<file path="config.mk">
export PLATFORM = asap7
export DESIGN_NAME = uart_rx
export DESIGN_NICKNAME = d
export VERILOG_FILES = /design/src/rtl/uart_rx.sv
export SDC_FILE = /design/constraint.sdc
export NUM_CORES = 1
export LEC_CHECK = 0
export ABC_CLOCK_PERIOD_IN_PS = 243
export BUFFER_PORTS_ARGS = -buffer_cell BUFx2_ASAP7_75t_R
export CAP_MARGIN = 5
export CORE_ASPECT_RATIO = 0.8
export CORE_MARGIN = 1
export CORE_UTILIZATION = 59
export CORNER = BC
export DETAILED_ROUTE_END_ITERATION = 8
export MAX_ROUTING_LAYER = M5
export PLACE_DENSITY = 0.79
export SYNTH_ARGS = -nofsm -noshare
export SYNTH_HDL_FRONTEND = slang
export SYNTH_SLANG_ARGS = --single-unit
</file>
<file path="constraint.sdc">
# times in ps, capacitances in fF
create_clock -name clk_i -period 243 [get_ports clk_i]
set_clock_uncertainty 20 [all_clocks]
set_input_delay 60.75 -clock clk_i [delete_from_list [all_inputs] [get_ports clk_i]]
set_output_delay 60.75 -clock clk_i [all_outputs]
set_load 10 [all_outputs]
</file>
<file path="src/rtl/uart_rx.sv">
// rtl/uart_rx.sv - 8N1 UART receiver with oversampled majority-vote bit recovery
//
// Ports:
//   clk_i         system clock, rising edge
//   rst_i         synchronous active-high reset
//   os_edge_i     one-cycle strobe at OVERSAMPLE x baud rate
//   rx_i          asynchronous serial line, idle high
//   read_ack_i    one-cycle pulse: consumer has taken data_o and flags
//   data_o        last good byte received
//   available_o   data_o holds an unread byte
//   framing_err_o sticky: a stop bit was sampled low
//   overrun_o     sticky: an unread byte was overwritten
//   busy_o        frame reception in progress

module uart_rx #(
    parameter int OVERSAMPLE = 16,
    parameter int CW         = 5
) (
    input  logic       clk_i,
    input  logic       rst_i,
    input  logic       os_edge_i,
    input  logic       rx_i,
    input  logic       read_ack_i,
    output logic [7:0] data_o,
    output logic       available_o,
    output logic       framing_err_o,
    output logic       overrun_o,
    output logic       busy_o
);

    localparam int M = OVERSAMPLE / 2;
    localparam logic [CW-1:0] TICK_TOP    = CW'(OVERSAMPLE - 1);
    localparam logic [CW-1:0] TICK_MID_LO = CW'(M - 1);
    localparam logic [CW-1:0] TICK_MID    = CW'(M);
    localparam logic [CW-1:0] TICK_MID_HI = CW'(M + 1);

    typedef enum logic [2:0] {
        ST_ARM,
        ST_IDLE,
        ST_START,
        ST_DATA,
        ST_STOP
    } state_t;

    state_t        state_q, state_d;
    logic          rx_meta_q, rx_s_q;
    logic [CW-1:0] cnt_q, cnt_d;
    logic [2:0]    bit_cnt_q, bit_cnt_d;
    logic [7:0]    shreg_q, shreg_d;
    logic [1:0]    votes_q, votes_d;
    logic [7:0]    data_q, data_d;
    logic          avail_q, avail_d;
    logic          ferr_q, ferr_d;
    logic          ovr_q, ovr_d;
    logic          busy_q, busy_d;

    logic [CW-1:0] tick_idx;
    logic          voted;
    logic          load;
    logic          ferr_set;

    // Two-flop synchronizer; resets to the idle-line level.
    always_ff @(posedge clk_i) begin
        if (rst_i) begin
            rx_meta_q <= 1'b1;
            rx_s_q    <= 1'b1;
        end else begin
            rx_meta_q <= rx_i;
            rx_s_q    <= rx_meta_q;
        end
    end

    always_ff @(posedge clk_i) begin
        if (rst_i) begin
            state_q   <= ST_ARM;
            cnt_q     <= '0;
            bit_cnt_q <= '0;
            shreg_q   <= '0;
            votes_q   <= '0;
            data_q    <= '0;
            avail_q   <= 1'b0;
            ferr_q    <= 1'b0;
            ovr_q     <= 1'b0;
            busy_q    <= 1'b0;
        end else begin
            state_q   <= state_d;
            cnt_q     <= cnt_d;
            bit_cnt_q <= bit_cnt_d;
            shreg_q   <= shreg_d;
            votes_q   <= votes_d;
            data_q    <= data_d;
            avail_q   <= avail_d;
            ferr_q    <= ferr_d;
            ovr_q     <= ovr_d;
            busy_q    <= busy_d;
        end
    end

    // The counter runs continuously modulo OVERSAMPLE from the detection
    // tick (tick 0), so the start-bit vote and every later vote land on
    // ticks M-1..M+1 of their own bit without an explicit re-centre step.
    always_comb begin
        tick_idx = (cnt_q == TICK_TOP) ? '0 : cnt_q + CW'(1);
        voted    = (votes_q[0] & votes_q[1]) | (votes_q[0] & rx_s_q) | (votes_q[1] & rx_s_q);

        state_d   = state_q;
        cnt_d     = cnt_q;
        bit_cnt_d = bit_cnt_q;
        shreg_d   = shreg_q;
        votes_d   = votes_q;
        load      = 1'b0;
        ferr_set  = 1'b0;

        if (os_edge_i) begin
            case (state_q)
                ST_ARM: begin
                    if (rx_s_q) state_d = ST_IDLE;
                end
                ST_IDLE: begin
                    if (!rx_s_q) begin
                        state_d   = ST_START;
                        cnt_d     = '0;
                        bit_cnt_d = '0;
                    end
                end
                ST_START, ST_DATA, ST_STOP: begin
                    cnt_d = tick_idx;
                    if (tick_idx == TICK_MID_LO) votes_d[0] = rx_s_q;
                    if (tick_idx == TICK_MID)    votes_d[1] = rx_s_q;
                    if (tick_idx == TICK_MID_HI) begin
                        case (state_q)
                            ST_START: state_d = voted ? ST_IDLE : ST_DATA;
                            ST_DATA: begin
                                shreg_d   = {voted, shreg_q[7:1]};
                                bit_cnt_d = bit_cnt_q + 3'd1;
                                if (bit_cnt_q == 3'd7) state_d = ST_STOP;
                            end
                            default: begin
                                if (voted) begin
                                    load    = 1'b1;
                                    state_d = ST_IDLE;
                                end else begin
                                    // Wait for the line to return high so a
                                    // held break cannot restart reception.
                                    ferr_set = 1'b1;
                                    state_d  = ST_ARM;
                                end
                            end
                        endcase
                    end
                end
                default: state_d = ST_ARM;
            endcase
        end

        // Set events take priority over the read_ack clear.
        data_d  = load ? shreg_q : data_q;
        avail_d = load | (avail_q & ~read_ack_i);
        ferr_d  = ferr_set | (ferr_q & ~read_ack_i);
        ovr_d   = (load & avail_q & ~read_ack_i) | (ovr_q & ~read_ack_i);
        busy_d  = (state_d == ST_START) || (state_d == ST_DATA) || (state_d == ST_STOP);
    end

    assign data_o        = data_q;
    assign available_o   = avail_q;
    assign framing_err_o = ferr_q;
    assign overrun_o     = ovr_q;
    assign busy_o        = busy_q;

endmodule

</file>
# Word level (Yosys, flattened, before mapping)
# Index checks and enable logic that the tools add are counted.
[word_totals] reg_bits=35 word_cells=81
[classes] bitwise=14 eq_ne=15 n_addsub=2 reduce_logical=11 muxes=26
[op_table] operator="3-bit 2-to-1 mux" n=8
[op_table] operator="5-bit by 4-bit == test with 1-bit output (second input constant)" n=3
[op_table] operator="3-bit by 2-bit == test with 1-bit output (second input constant)" n=4
[op_table] operator="3-bit case mux with 2 select lines" n=2
[op_table] operator="1-bit 2-to-1 mux" n=11
[op_table] operator="5-bit 2-to-1 mux" n=2
[op_table] operator="5-bit case mux with 2 select lines" n=1
[op_table] operator="3-bit == test (second input constant)" n=3
[op_table] operator="3-bit case mux with 3 select lines" n=1
[op_table] operator="3-bit AND reduction" n=3
[op_table] operator="1-bit bitwise AND" n=8
[op_table] operator="2-bit != test (second input constant)" n=3
[op_table] operator="5-bit by 1-bit adder with 5-bit output (second input constant)" n=1
[op_table] operator="5-bit by 3-bit == test with 1-bit output (second input constant)" n=1
[op_table] operator="1-bit bitwise OR" n=5
[op_table] operator="5-bit AND reduction" n=1
[op_table] operator="4-bit AND reduction" n=1
[op_table] operator="3-bit by 1-bit adder with 3-bit output (second input constant)" n=1
[op_table] operator="3-bit by 1-bit == test with 1-bit output (second input constant)" n=1
[op_table] operator="3-bit logical NOT" n=1
[op_table] operator="3-bit OR reduction" n=1
[op_table] operator="1-bit logical OR" n=2
[op_table] operator="2-bit 2-to-1 mux" n=1
[op_table] operator="2-bit nonzero test" n=1
[op_table] operator="other kinds (2)" n=2

# Longest topological paths before layout
# Gate-level depths: netlist (run 1).
[depth] ltp_word=11 mapped_depth=8 mapped_depth_nobuf=5

# Worst setup path before layout (run 1)
# Ideal clock, no wire load.
[synth_timing] kind="input -> register" from="in os_edge_i" to="reg shreg_q[3]" t_required_ps=207.8 cell_stages=7 arrival_ps=177.8 setup_time_ps=15.2 setup_slack_ps=30.0 cell_sequence="INVx2 > OR3x2 > OR3x1 > BUFx6f > BUFx12f > NAND2x1 > OA211x2"
[synth_via] elab_chain_cells=1
[synth_rtl] item="start: declaration" line="21" source="input logic os_edge_i,"
[synth_rtl] item="4-bit AND reduction (no line)"
[synth_rtl] item="end signal: assignment" line="89" source="shreg_q <= shreg_d;"
[synth_rtl] item="end: declaration" line="49" source="logic [7:0] shreg_q, shreg_d;"
# No other way between the ends.
# A chain may end at the register's enable or synchronous reset.

# Worst setup path in the final report (run 1)
[layout_timing] from="reg state_q[2]" to="reg bit_cnt_q[0]"
[layout_via] elab_chain_cells=4 elab_cells_between_ends=11
[layout_rtl] item="start: declaration" line="45" source="state_t state_q, state_d;"
[layout_rtl] item="start signal: assignment" line="86" source="state_q <= state_d;"
[layout_rtl] item="3-bit by 2-bit == test with 1-bit output, or another cell as far along" line="115, 131"
[layout_rtl] item="3-bit OR reduction" line="115" source="case (state_q)"
[layout_rtl] item="2-bit != test (no line) or 2-bit nonzero test (tied branches)"
[layout_rtl] item="5-bit AND reduction (no line)"
[layout_rtl] item="end signal: assignment" line="88" source="bit_cnt_q <= bit_cnt_d;"
[layout_rtl] item="end: declaration" line="48" source="logic [2:0] bit_cnt_q, bit_cnt_d;"
# Parallel ways exist; a longest one is shown, timed or not.

==> results of run 1 <==
-- path summary, 6_finish.rpt --
check                           slack [ps]  startpoint  depth (start not counted)            to
worst max-delay path                    18  state_q[2]                          6  bit_cnt_q[0]
worst min-delay path                     9   rx_meta_q                          1        rx_s_q
worst max register to register          18  state_q[2]                          6  bit_cnt_q[0]
worst min register to register           9   rx_meta_q                          1        rx_s_q
-- per-layer routing --
metal / wire, um / global-route usage, %
M6: 0 / -
M7: 0 / -
M4: 33 / 2.65
M2: 187 / 17.5
M3: 195 / 14.9
M5: 9 / 2.49
-- per-stage QoR --
stage	hold WS (ps)	power (mW)	util [%]	setup slack (ps)
finish	8.97	0.358	67.1	18.4
floorplan	10.4	0.261	-	30.0
global placement	10.8	0.267	66.0	15.1
detailed placement	11.1	0.267	66.0	10.2
CTS	9.11	0.358	67.1	22.5
global route	11.1	0.366	67.1	15.9
-- registers in the layout (all words and copies together) (netlist names) --
| name | count |
|---|---|
| rx_s_q | 1 |
| data_o | 8 |
| shreg_q | 8 |
| framing_err_o | 1 |
| cnt_q | 5 |
| state_q | 3 |
| overrun_o | 1 |
| busy_o | 1 |
| rx_meta_q | 1 |
| votes_q | 2 |
| bit_cnt_q | 3 |
| available_o | 1 |
-- cell usage after synthesis, types with 3 or more instances --
library cell / number
INVx1: 33
AO21x1: 13
AND4x1: 5
OA211x2: 20
DFFHQNx1: 35
AOI21x1: 6
OR3x1: 13
BUFx6f: 3
BUFx2: 4
OA21x2: 4
AO31x2: 3
AND2x2: 3
NAND2x1: 24
NOR2x1: 5
OAI21x1: 4
OR2x2: 6
OR4x1: 4
AND3x1: 6
-- kinds of logic (layout without fill, tap and decap cells) --
group | after synthesis | after routing
compound gates | 53 | 53
simple gates | 72 | 72
buf+inv | 45 | 62
fa+ha+maj | 1 | 1
flops | 35 | 35
-- power by group through the flow --
stage	registers, mW	logic (mW)	clock network, mW
after floorplan	0.230	0.0316	0
after global placement	0.231	0.0360	0
after detailed placement	0.231	0.0364	0
after CTS	0.222	0.0364	0.100
after global routing	0.222	0.0379	0.106
final	0.222	0.0366	0.0992
-- layout make-up --
| type | instances | area, um^2 |
|---|---|---|
| fill | 225 | 13.8 |
| multi-input combinational | 126 | 13.1 |
| sequential | 35 | 10.2 |
| timing repair buffer | 21 | 1.60 |
| inverter | 35 | 1.60 |
| tap | 42 | 1.22 |
| clock buffer | 6 | 0.437 |
==> flow_summary_export.csv, run 1 <==
group,metric,value,unit
sta,fin_crit_sh,92.4,%
synthesis,synth_comb_area_leader,"simple AND/OR/NAND/NOR gates",
synthesis,synthTopCellsByArea,"DFFHQNx1 (39%), OA211x2 (9.0%), NAND2x1 (8.1%), INVx1 (5.5%), AO21x1 (4.4%)",
critical_path,required,250,ps
critical_path,cp.arrival,232,ps
floorplanning,die_height,7.94,um
synthesis,yosysWarnings,1,
grt,track_usage,10.1,%
grt,grt_max_degree,21,
critical_path,cp-end-kind,"flip-flop",
drt,wl,426,um
power_and_ir_drop,p_sw,92.0,uW
power_and_ir_drop,power.density,12700,nW/um^2
clocking,clkLatencyLatePin,37,ps
drt,wire_per_inst,1.61,um
power_and_ir_drop,p_leak,18.2,nW
final_layout,diodes,0,
clocking,clkTransAtPathRegs,21,ps
critical_path,critical_path_class,"reg2reg",
clocking,cts_tree,"built",
synthesis,synthAdderAreaFrac,0.504,%
synthesis,synth_xor_area_share,0,%
sta,timing.final.max_slew_violations,0,
synthesis,syn_avg_cell_area,0.126,um^2
sta,setup_viol,0,
synthesis,ys_ff_latch,35,
placed_design,placed_cells,259,
final_layout,layout_common_cells,"DFFHQNx1 (35), INVx1 (33), NAND2x1 (24)",
power_and_ir_drop,p_clk_share,27.7,%
floorplanning,rows,21,
synthesis,synth_cells,206,
clocking,cts_resized,0,
critical_path,crit_top_cell,"OR3x1",
critical_path,crit_buf_inv,2,
grt,gr-total-overflow,0,
drt,via_count,1782,
floorplanning,io_pins,17,
clocking,cts_hold_buf,0,
critical_path,cp_slowest_stage_delay,70,ps
drt,post_drt_via_cell_ratio,6.72,
drt,first_pass_iters,4,
synthesis,synthesis.area,26.0,um^2
status,status,"finished clean",
sta,period_needed,225,ps
final_layout,post_route_cells_drive_above_1_share,31.8,%
synthesis,yosysUniqueCellTypes,31,
critical_path,cp_max_fo,15,
floorplanning,start_util,62.1,%
critical_path,crit_chain,"INVx5 > OR3x2 > OR3x1 > BUFx3 > OR3x1 > OAI21x1",
placed_design,dp_hpwl,321,um
power_and_ir_drop,switching_share,25.7,%
final_layout,final_nets,229,
sta,hold_viol,0,
synthesis,async_flop_share,0,%
flow_run,drv_cap,0,
synthesis,syn_nets,211,
critical_path,slowest_stage,"DFFHQNx1",
final_layout,area_delta_synth_final,8.06,%
drt,antenna_left,0,
clocking,ctsHtreeMaxLevel,2,
synthesis,yosysSeqAreaShare,39.2,%
synthesis,yosysTopAreaCell,"DFFHQNx1",
floorplanning,core-area,41.9,um^2
synthesis,ys.flop_type,"DFFHQNx1",
placed_design,place_congestion,0.537,
synthesis,synth_compound_area_share,23.7,%
power_and_ir_drop,seq_power_share,62.0,%
sta,relSlewSlack,75.8,%
floorplanning,dieArea,74.9,um^2
final_layout,final_common_cell,"DFFHQNx1",
final_layout,stdcell_area,28.1,um^2
grt,grt_pass1_wl,732,um
drt,drt-initial-drc-count,44,
floorplanning,die_w,9.43,um
clocking,postCtsSetupBuffers,0,
critical_path,critPathTopFamily,"simple AND/OR/NAND/NOR gates",
clocking,clock_path_buffers,2,
clocking,cts_root_buf,"BUFx2",
final_layout,instances_no_fill,265,
placed_design,port-buffer-count,16,
sta,grt_setup_unrepaired,"no",
synthesis,synth_simple_gate_area_share,25.9,%
sta,tightest_slew,77.4,ps
sta,tns,0,ps
synthesis,synth_top_cell_area_share,39.2,%
worst_hold_path,hold_class,"reg2reg",
clocking,numCtsBuffers,5,
drt,drc,0,
grt,grt_pass1_vias,1712,
power_and_ir_drop,p_comb_share,10.2,%
critical_path,worst_setup_path_start_kind,"flip-flop",
sta,max_freq,4450,MHz
placed_design,place_area,27.7,um^2
clocking,cts_sinks,35,
power_and_ir_drop,p_int,266,uW
power_and_ir_drop,ir_drop,0.00379,V
No activity file was read; power rests on OpenSTA's default activity.
==> run 2: changes to the inputs <==
Settings changed: PLACE_DENSITY 0.79 to unset, PLACE_DENSITY_LB_ADDON set to 0.12.
==> flow_summary_export.csv, run 2 (synthesis results as in run 1) <==
group,metric,value,unit
sta,relSlewSlack,80.7,%
floorplanning,die_w,9.43,um
drt,wirelength_m2,190,um
grt,grt_max_degree,20,
drt,routed-wl-m4,35,um
placed_design,place_congestion,0.582,
final_layout,instances_no_fill,268,
final_layout,post_route_cells_drive_above_1_share,32.7,%
power_and_ir_drop,p_sw,96.6,uW
drt,drt-initial-drc-count,64,
drt,m3_length,196,um
power_and_ir_drop,p_leak,18.7,nW
power_and_ir_drop,p_clk_share,34.3,%
drt,first_pass_iters,3,
power_and_ir_drop,p_comb_share,9.5,%
sta,hold_viol,0,
grt,gr-total-overflow,0,
placed_design,place_area,27.9,um^2
power_and_ir_drop,seq_power_share,56.1,%
drt,drc,0,
sta,fin_crit_sh,91.1,%
critical_path,cp_max_fo,10,
clocking,cts_root_buf,"BUFx2",
floorplanning,die_height,7.94,um
status,status,"finished clean",
drt,wl,433,um
placed_design,place_ws,11.8,ps
floorplanning,start_util,62.1,%
flow_run,drv_cap,0,
power_and_ir_drop,switching_share,24.5,%
grt,grt_pass1_wl,723,um
power_and_ir_drop,ir_drop,0.00359,V
power_and_ir_drop,p_int,298,uW
sta,fin_ws,21.6,ps
floorplanning,io_pins,17,
sta,tns,0,ps
critical_path,required,254,ps
drt,wire_per_inst,1.62,um
sta,timing.final.max_slew_violations,0,
critical_path,critical_path_class,"reg2reg",
drt,antenna_left,0,
critical_path,worst_setup_path_start_kind,"flip-flop",
clocking,clock_path_buffers,2,
grt,grt_pass1_vias,1663,
drt,post_drt_via_cell_ratio,6.77,
sta,grt_setup_unrepaired,"no",
floorplanning,dieArea,74.9,um^2
placed_design,port-buffer-count,16,
clocking,cts_tree,"built",
power_and_ir_drop,power.density,13800,nW/um^2
final_layout,final_nets,231,
critical_path,cp.arrival,232,ps
final_layout,layout_common_cells,"DFFHQNx1 (35), INVx1 (33), NAND2x1 (24)",
worst_hold_path,hold_class,"reg2reg",
clocking,numCtsBuffers,5,
sta,max_freq,4520,MHz
final_layout,area_delta_synth_final,10.0,%
clocking,clkLatencyLatePin,38,ps
final_layout,diodes,0,
clocking,postCtsSetupBuffers,0,
clocking,clkTransAtPathRegs,23,ps
clocking,cts_resized,0,
sta,tightest_slew,61.8,ps
clocking,cts_hold_buf,0,
sta,setup_viol,0,
placed_design,dp_hpwl,322,um
clocking,cts_sinks,35,
floorplanning,core-area,41.9,um^2
final_layout,final_common_cell,"DFFHQNx1",
critical_path,cp-end-kind,"flip-flop",
placed_design,placed_cells,261,
final_layout,stdcell_area,28.6,um^2
sta,period_needed,221,ps
drt,via_count,1814,
clocking,ctsHtreeMaxLevel,2,
floorplanning,rows,21,
grt,track_usage,10.1,%
## run 2: layout make-up
cell class / instances / area (um^2)
Fill cell: 220 / 13.3
Clock buffer: 7 / 0.714
Sequential cell: 35 / 10.2
Tap cell: 42 / 1.22
Multi-Input combinational cell: 126 / 13.1
Timing Repair Buffer: 23 / 1.84
Inverter: 35 / 1.60
## run 2: metal layers
layer  share of wire [%]  track usage, %  vias to the layer above
M1                     -               -                      737
M3                    45            14.2                       88
M2                    44            18.1                      977
M7                     0               -                        -
M4                   8.1            2.76                       12
M6                     0               -                        0
M5                   2.3            2.79                        0
## run 2: power by group through the flow
stage,registers (mW),clock network [mW],logic [mW]
floorplan,0.230,0,0.0316
global placement,0.231,0,0.0370
detailed placement,0.231,0,0.0373
CTS,0.222,0.137,0.0374
global route,0.222,0.143,0.0391
finish,0.222,0.136,0.0376
## run 2: final timing paths
| check | from | to | slack [ps] | cells past startpoint |
|---|---|---|---|---|
| worst max-delay path | state_q[1] | data_o[3] | 22 | 5 |
| worst min-delay path | rx_meta_q | rx_s_q | 11 | 1 |
| worst max register to register | state_q[1] | data_o[3] | 22 | 5 |
| worst min register to register | rx_meta_q | rx_s_q | 11 | 1 |
## run 2: worst max-delay path, cell delays in order, from the launching register on
cell      delay [ps]
DFFHQNx1          60
NAND2x1           18
OR3x1             31
OR3x1             45
NAND2x1           15
OA211x2           21
## run 2: stage by stage
stage | hold WS [ps] | utilization, % | power (mW)
2_1_floorplan | 10.4 | - | 0.261
3_3_place_gp | 10.8 | 66.6 | 0.268
3_5_place_dp | 11.1 | 66.6 | 0.268
4_1_cts | 11.3 | 68.3 | 0.396
5_1_grt | 12.0 | 68.3 | 0.405
6_report | 11.0 | 68.3 | 0.395
==> run 3: changes to the inputs <==
--- a/config.mk
+++ b/config.mk
@@ -16,4 +16,6 @@
 export MAX_ROUTING_LAYER = M5
 export PLACE_DENSITY_LB_ADDON = 0.12
+export RECOVER_POWER = 25
+export REMOVE_ABC_BUFFERS = 1
 export SYNTH_ARGS = -nofsm -noshare
 export SYNTH_HDL_FRONTEND = slang
--- a/constraint.sdc
+++ b/constraint.sdc
@@ -4,3 +4,3 @@
 set_input_delay 60.75 -clock clk_i [delete_from_list [all_inputs] [get_ports clk_i]]
 set_output_delay 60.75 -clock clk_i [all_outputs]
-set_load 10 [all_outputs]
+set_load 2 [all_outputs]
==> flow_summary_export.csv, run 3 (synthesis results as in run 1) <==
group,metric,value,unit
placed_design,port-buffer-count,16,
critical_path,cp_slowest_stage_delay,71,ps
power_and_ir_drop,power.density,13400,nW/um^2
clocking,clock_path_buffers,2,
drt,wire_per_inst,1.58,um
sta,setup_viol,0,
clocking,clkTransAtPathRegs,24,ps
worst_hold_path,hold_class,"reg2reg",
critical_path,slowest_stage,"DFFHQNx1",
critical_path,worst_setup_path_start_kind,"flip-flop",
clocking,cts_hold_buf,0,
critical_path,r2r_cells,6,
critical_path,crit_buf_inv,2,
critical_path,critical_path_class,"reg2reg",
critical_path,setup.worst_path.start,"state_q[2]",
clocking,cts_tree,"built",
grt,grt_max_degree,20,
critical_path,crit_top_cell,"OR3x1",
clocking,numCtsBuffers,5,
grt,gr-total-overflow,0,
critical_path,r2r_end,"bit_cnt_q[0]",
drt,drc,0,
critical_path,required,250,ps
drt,wl,421,um
final_layout,final_nets,229,
floorplanning,dieArea,74.9,um^2
final_layout,final_common_cell,"DFFHQNx1",
sta,relSlewSlack,76.4,%
sta,max_freq,4440,MHz
floorplanning,rows,21,
critical_path,cp.arrival,232,ps
drt,wirelength_m2,178,um
status,status,"finished clean",
critical_path,critPathTopFamily,"simple AND/OR/NAND/NOR gates",
drt,drt-initial-drc-count,17,
power_and_ir_drop,ir_drop,0.00336,V
floorplanning,io_pins,17,
critical_path,cp_max_fo,15,
clocking,postCtsSetupBuffers,0,
placed_design,dp_hpwl,318,um
sta,tns,0,ps
final_layout,layout_common_cells,"DFFHQNx1 (35), INVx1 (33), NAND2x1 (24)",
drt,first_pass_iters,3,
final_layout,post_route_cells_drive_above_1_share,32.0,%
floorplanning,die_w,9.43,um
drt,routed-wl-m4,40,um
floorplanning,die_height,7.94,um
critical_path,r2r_start,"state_q[2]",
final_layout,diodes,0,
final_layout,regArea,10.2,um^2
clocking,cts_root_buf,"BUFx2",
critical_path,path_depth,6,
power_and_ir_drop,power.total,380,uW
drt,m3_length,192,um
clocking,cts_sinks,35,
sta,tightest_slew,75.5,ps
critical_path,cp-endpoint,"bit_cnt_q[0]",
clocking,clkLatencyLatePin,38,ps
sta,hold_viol,0,
sta,grt_setup_unrepaired,"no",
critical_path,crit_chain,"INVx5 > OR3x2 > OR3x1 > BUFx3 > OR3x1 > OAI21x1",
final_layout,fillers,241,
drt,via_count,1785,
grt,track_usage,9.48,%
critical_path,r2r_setup_slack,18,ps
drt,antenna_left,0,
final_layout,area_delta_synth_final,8.73,%
sta,fin_crit_sh,92.6,%
clocking,cts_resized,0,
drt,dr.max_layer_used,"M5",
placed_design,place_congestion,0.642,
critical_path,cp-end-kind,"flip-flop",
floorplanning,core-area,41.9,um^2
flow_run,drv_cap,0,
clocking,ctsHtreeMaxLevel,2,
drt,post_drt_via_cell_ratio,6.69,
power_and_ir_drop,p_leak,18.3,nW
final_layout,multi_input_area,12.9,um^2
floorplanning,start_util,62.1,%
grt,grt_pass1_vias,1689,
sta,timing.final.max_slew_violations,0,
grt,grt_pass1_wl,689,um
sta,period_needed,225,ps
==> run 3: stage by stage <==
| step | instance area (um^2) | hold slack, ps | util (%) | worst slack (ps) | cells |
|---|---|---|---|---|---|
| final | 28.3 | 10.8 | 67.5 | 18.0 | 267 |
| after floorplan | 24.9 | 10.4 | - | 23.7 | 196 |
| after global routing | 28.3 | 11.5 | 67.5 | 16.1 | 267 |
| after CTS | 28.4 | 11.1 | 67.8 | 22.2 | 267 |
| after detailed placement | 27.8 | 10.6 | 66.2 | 10.6 | 259 |
| after global placement | 27.8 | 10.5 | 66.2 | 14.4 | 259 |
==> run 3: report_power, final <==
part	leakage, nW	switching, mW	internal (mW)
combinational	12.1	0.0212	0.0139
clock	0.435	0.0706	0.0527
sequential	5.70	0.00333	0.218
==> run 3: final cells by class <==
type,count,area share [%]
timing repair buffer,21,5.87
inverter,35,5.66
sequential,35,36.0
tap,42,4.33
multi-input combinational,126,45.7
clock buffer,8,2.37
==> run 3: worst min path at each step <==
stage | depth (start not counted) | slack, ps | to | startpoint
floorplan | 1 | 10 | rx_s_q | rx_meta_q
global placement | 1 | 11 | rx_s_q | rx_meta_q
detailed placement | 1 | 11 | rx_s_q | rx_meta_q
CTS | 1 | 11 | rx_s_q | rx_meta_q
global route | 1 | 12 | rx_s_q | rx_meta_q
finish | 1 | 11 | rx_s_q | rx_meta_q
==> run 3: worst reg2reg max path, stage by stage, from the launching register on <==
cell,delay (ps)
DFFHQNx1,71
INVx5,11
OR3x2,31
OR3x1,23
BUFx3,22
OR3x1,32
OAI21x1,7
==> run 3: metal layers <==
| layer | GRT usage (%) | vias up |
|---|---|---|
| M1 | - | 734 |
| M2 | 16.8 | 944 |
| M3 | 13.8 | 89 |
| M4 | 2.65 | 18 |
| M5 | 2.00 | 0 |
| M6 | - | 0 |
| M7 | - | - |
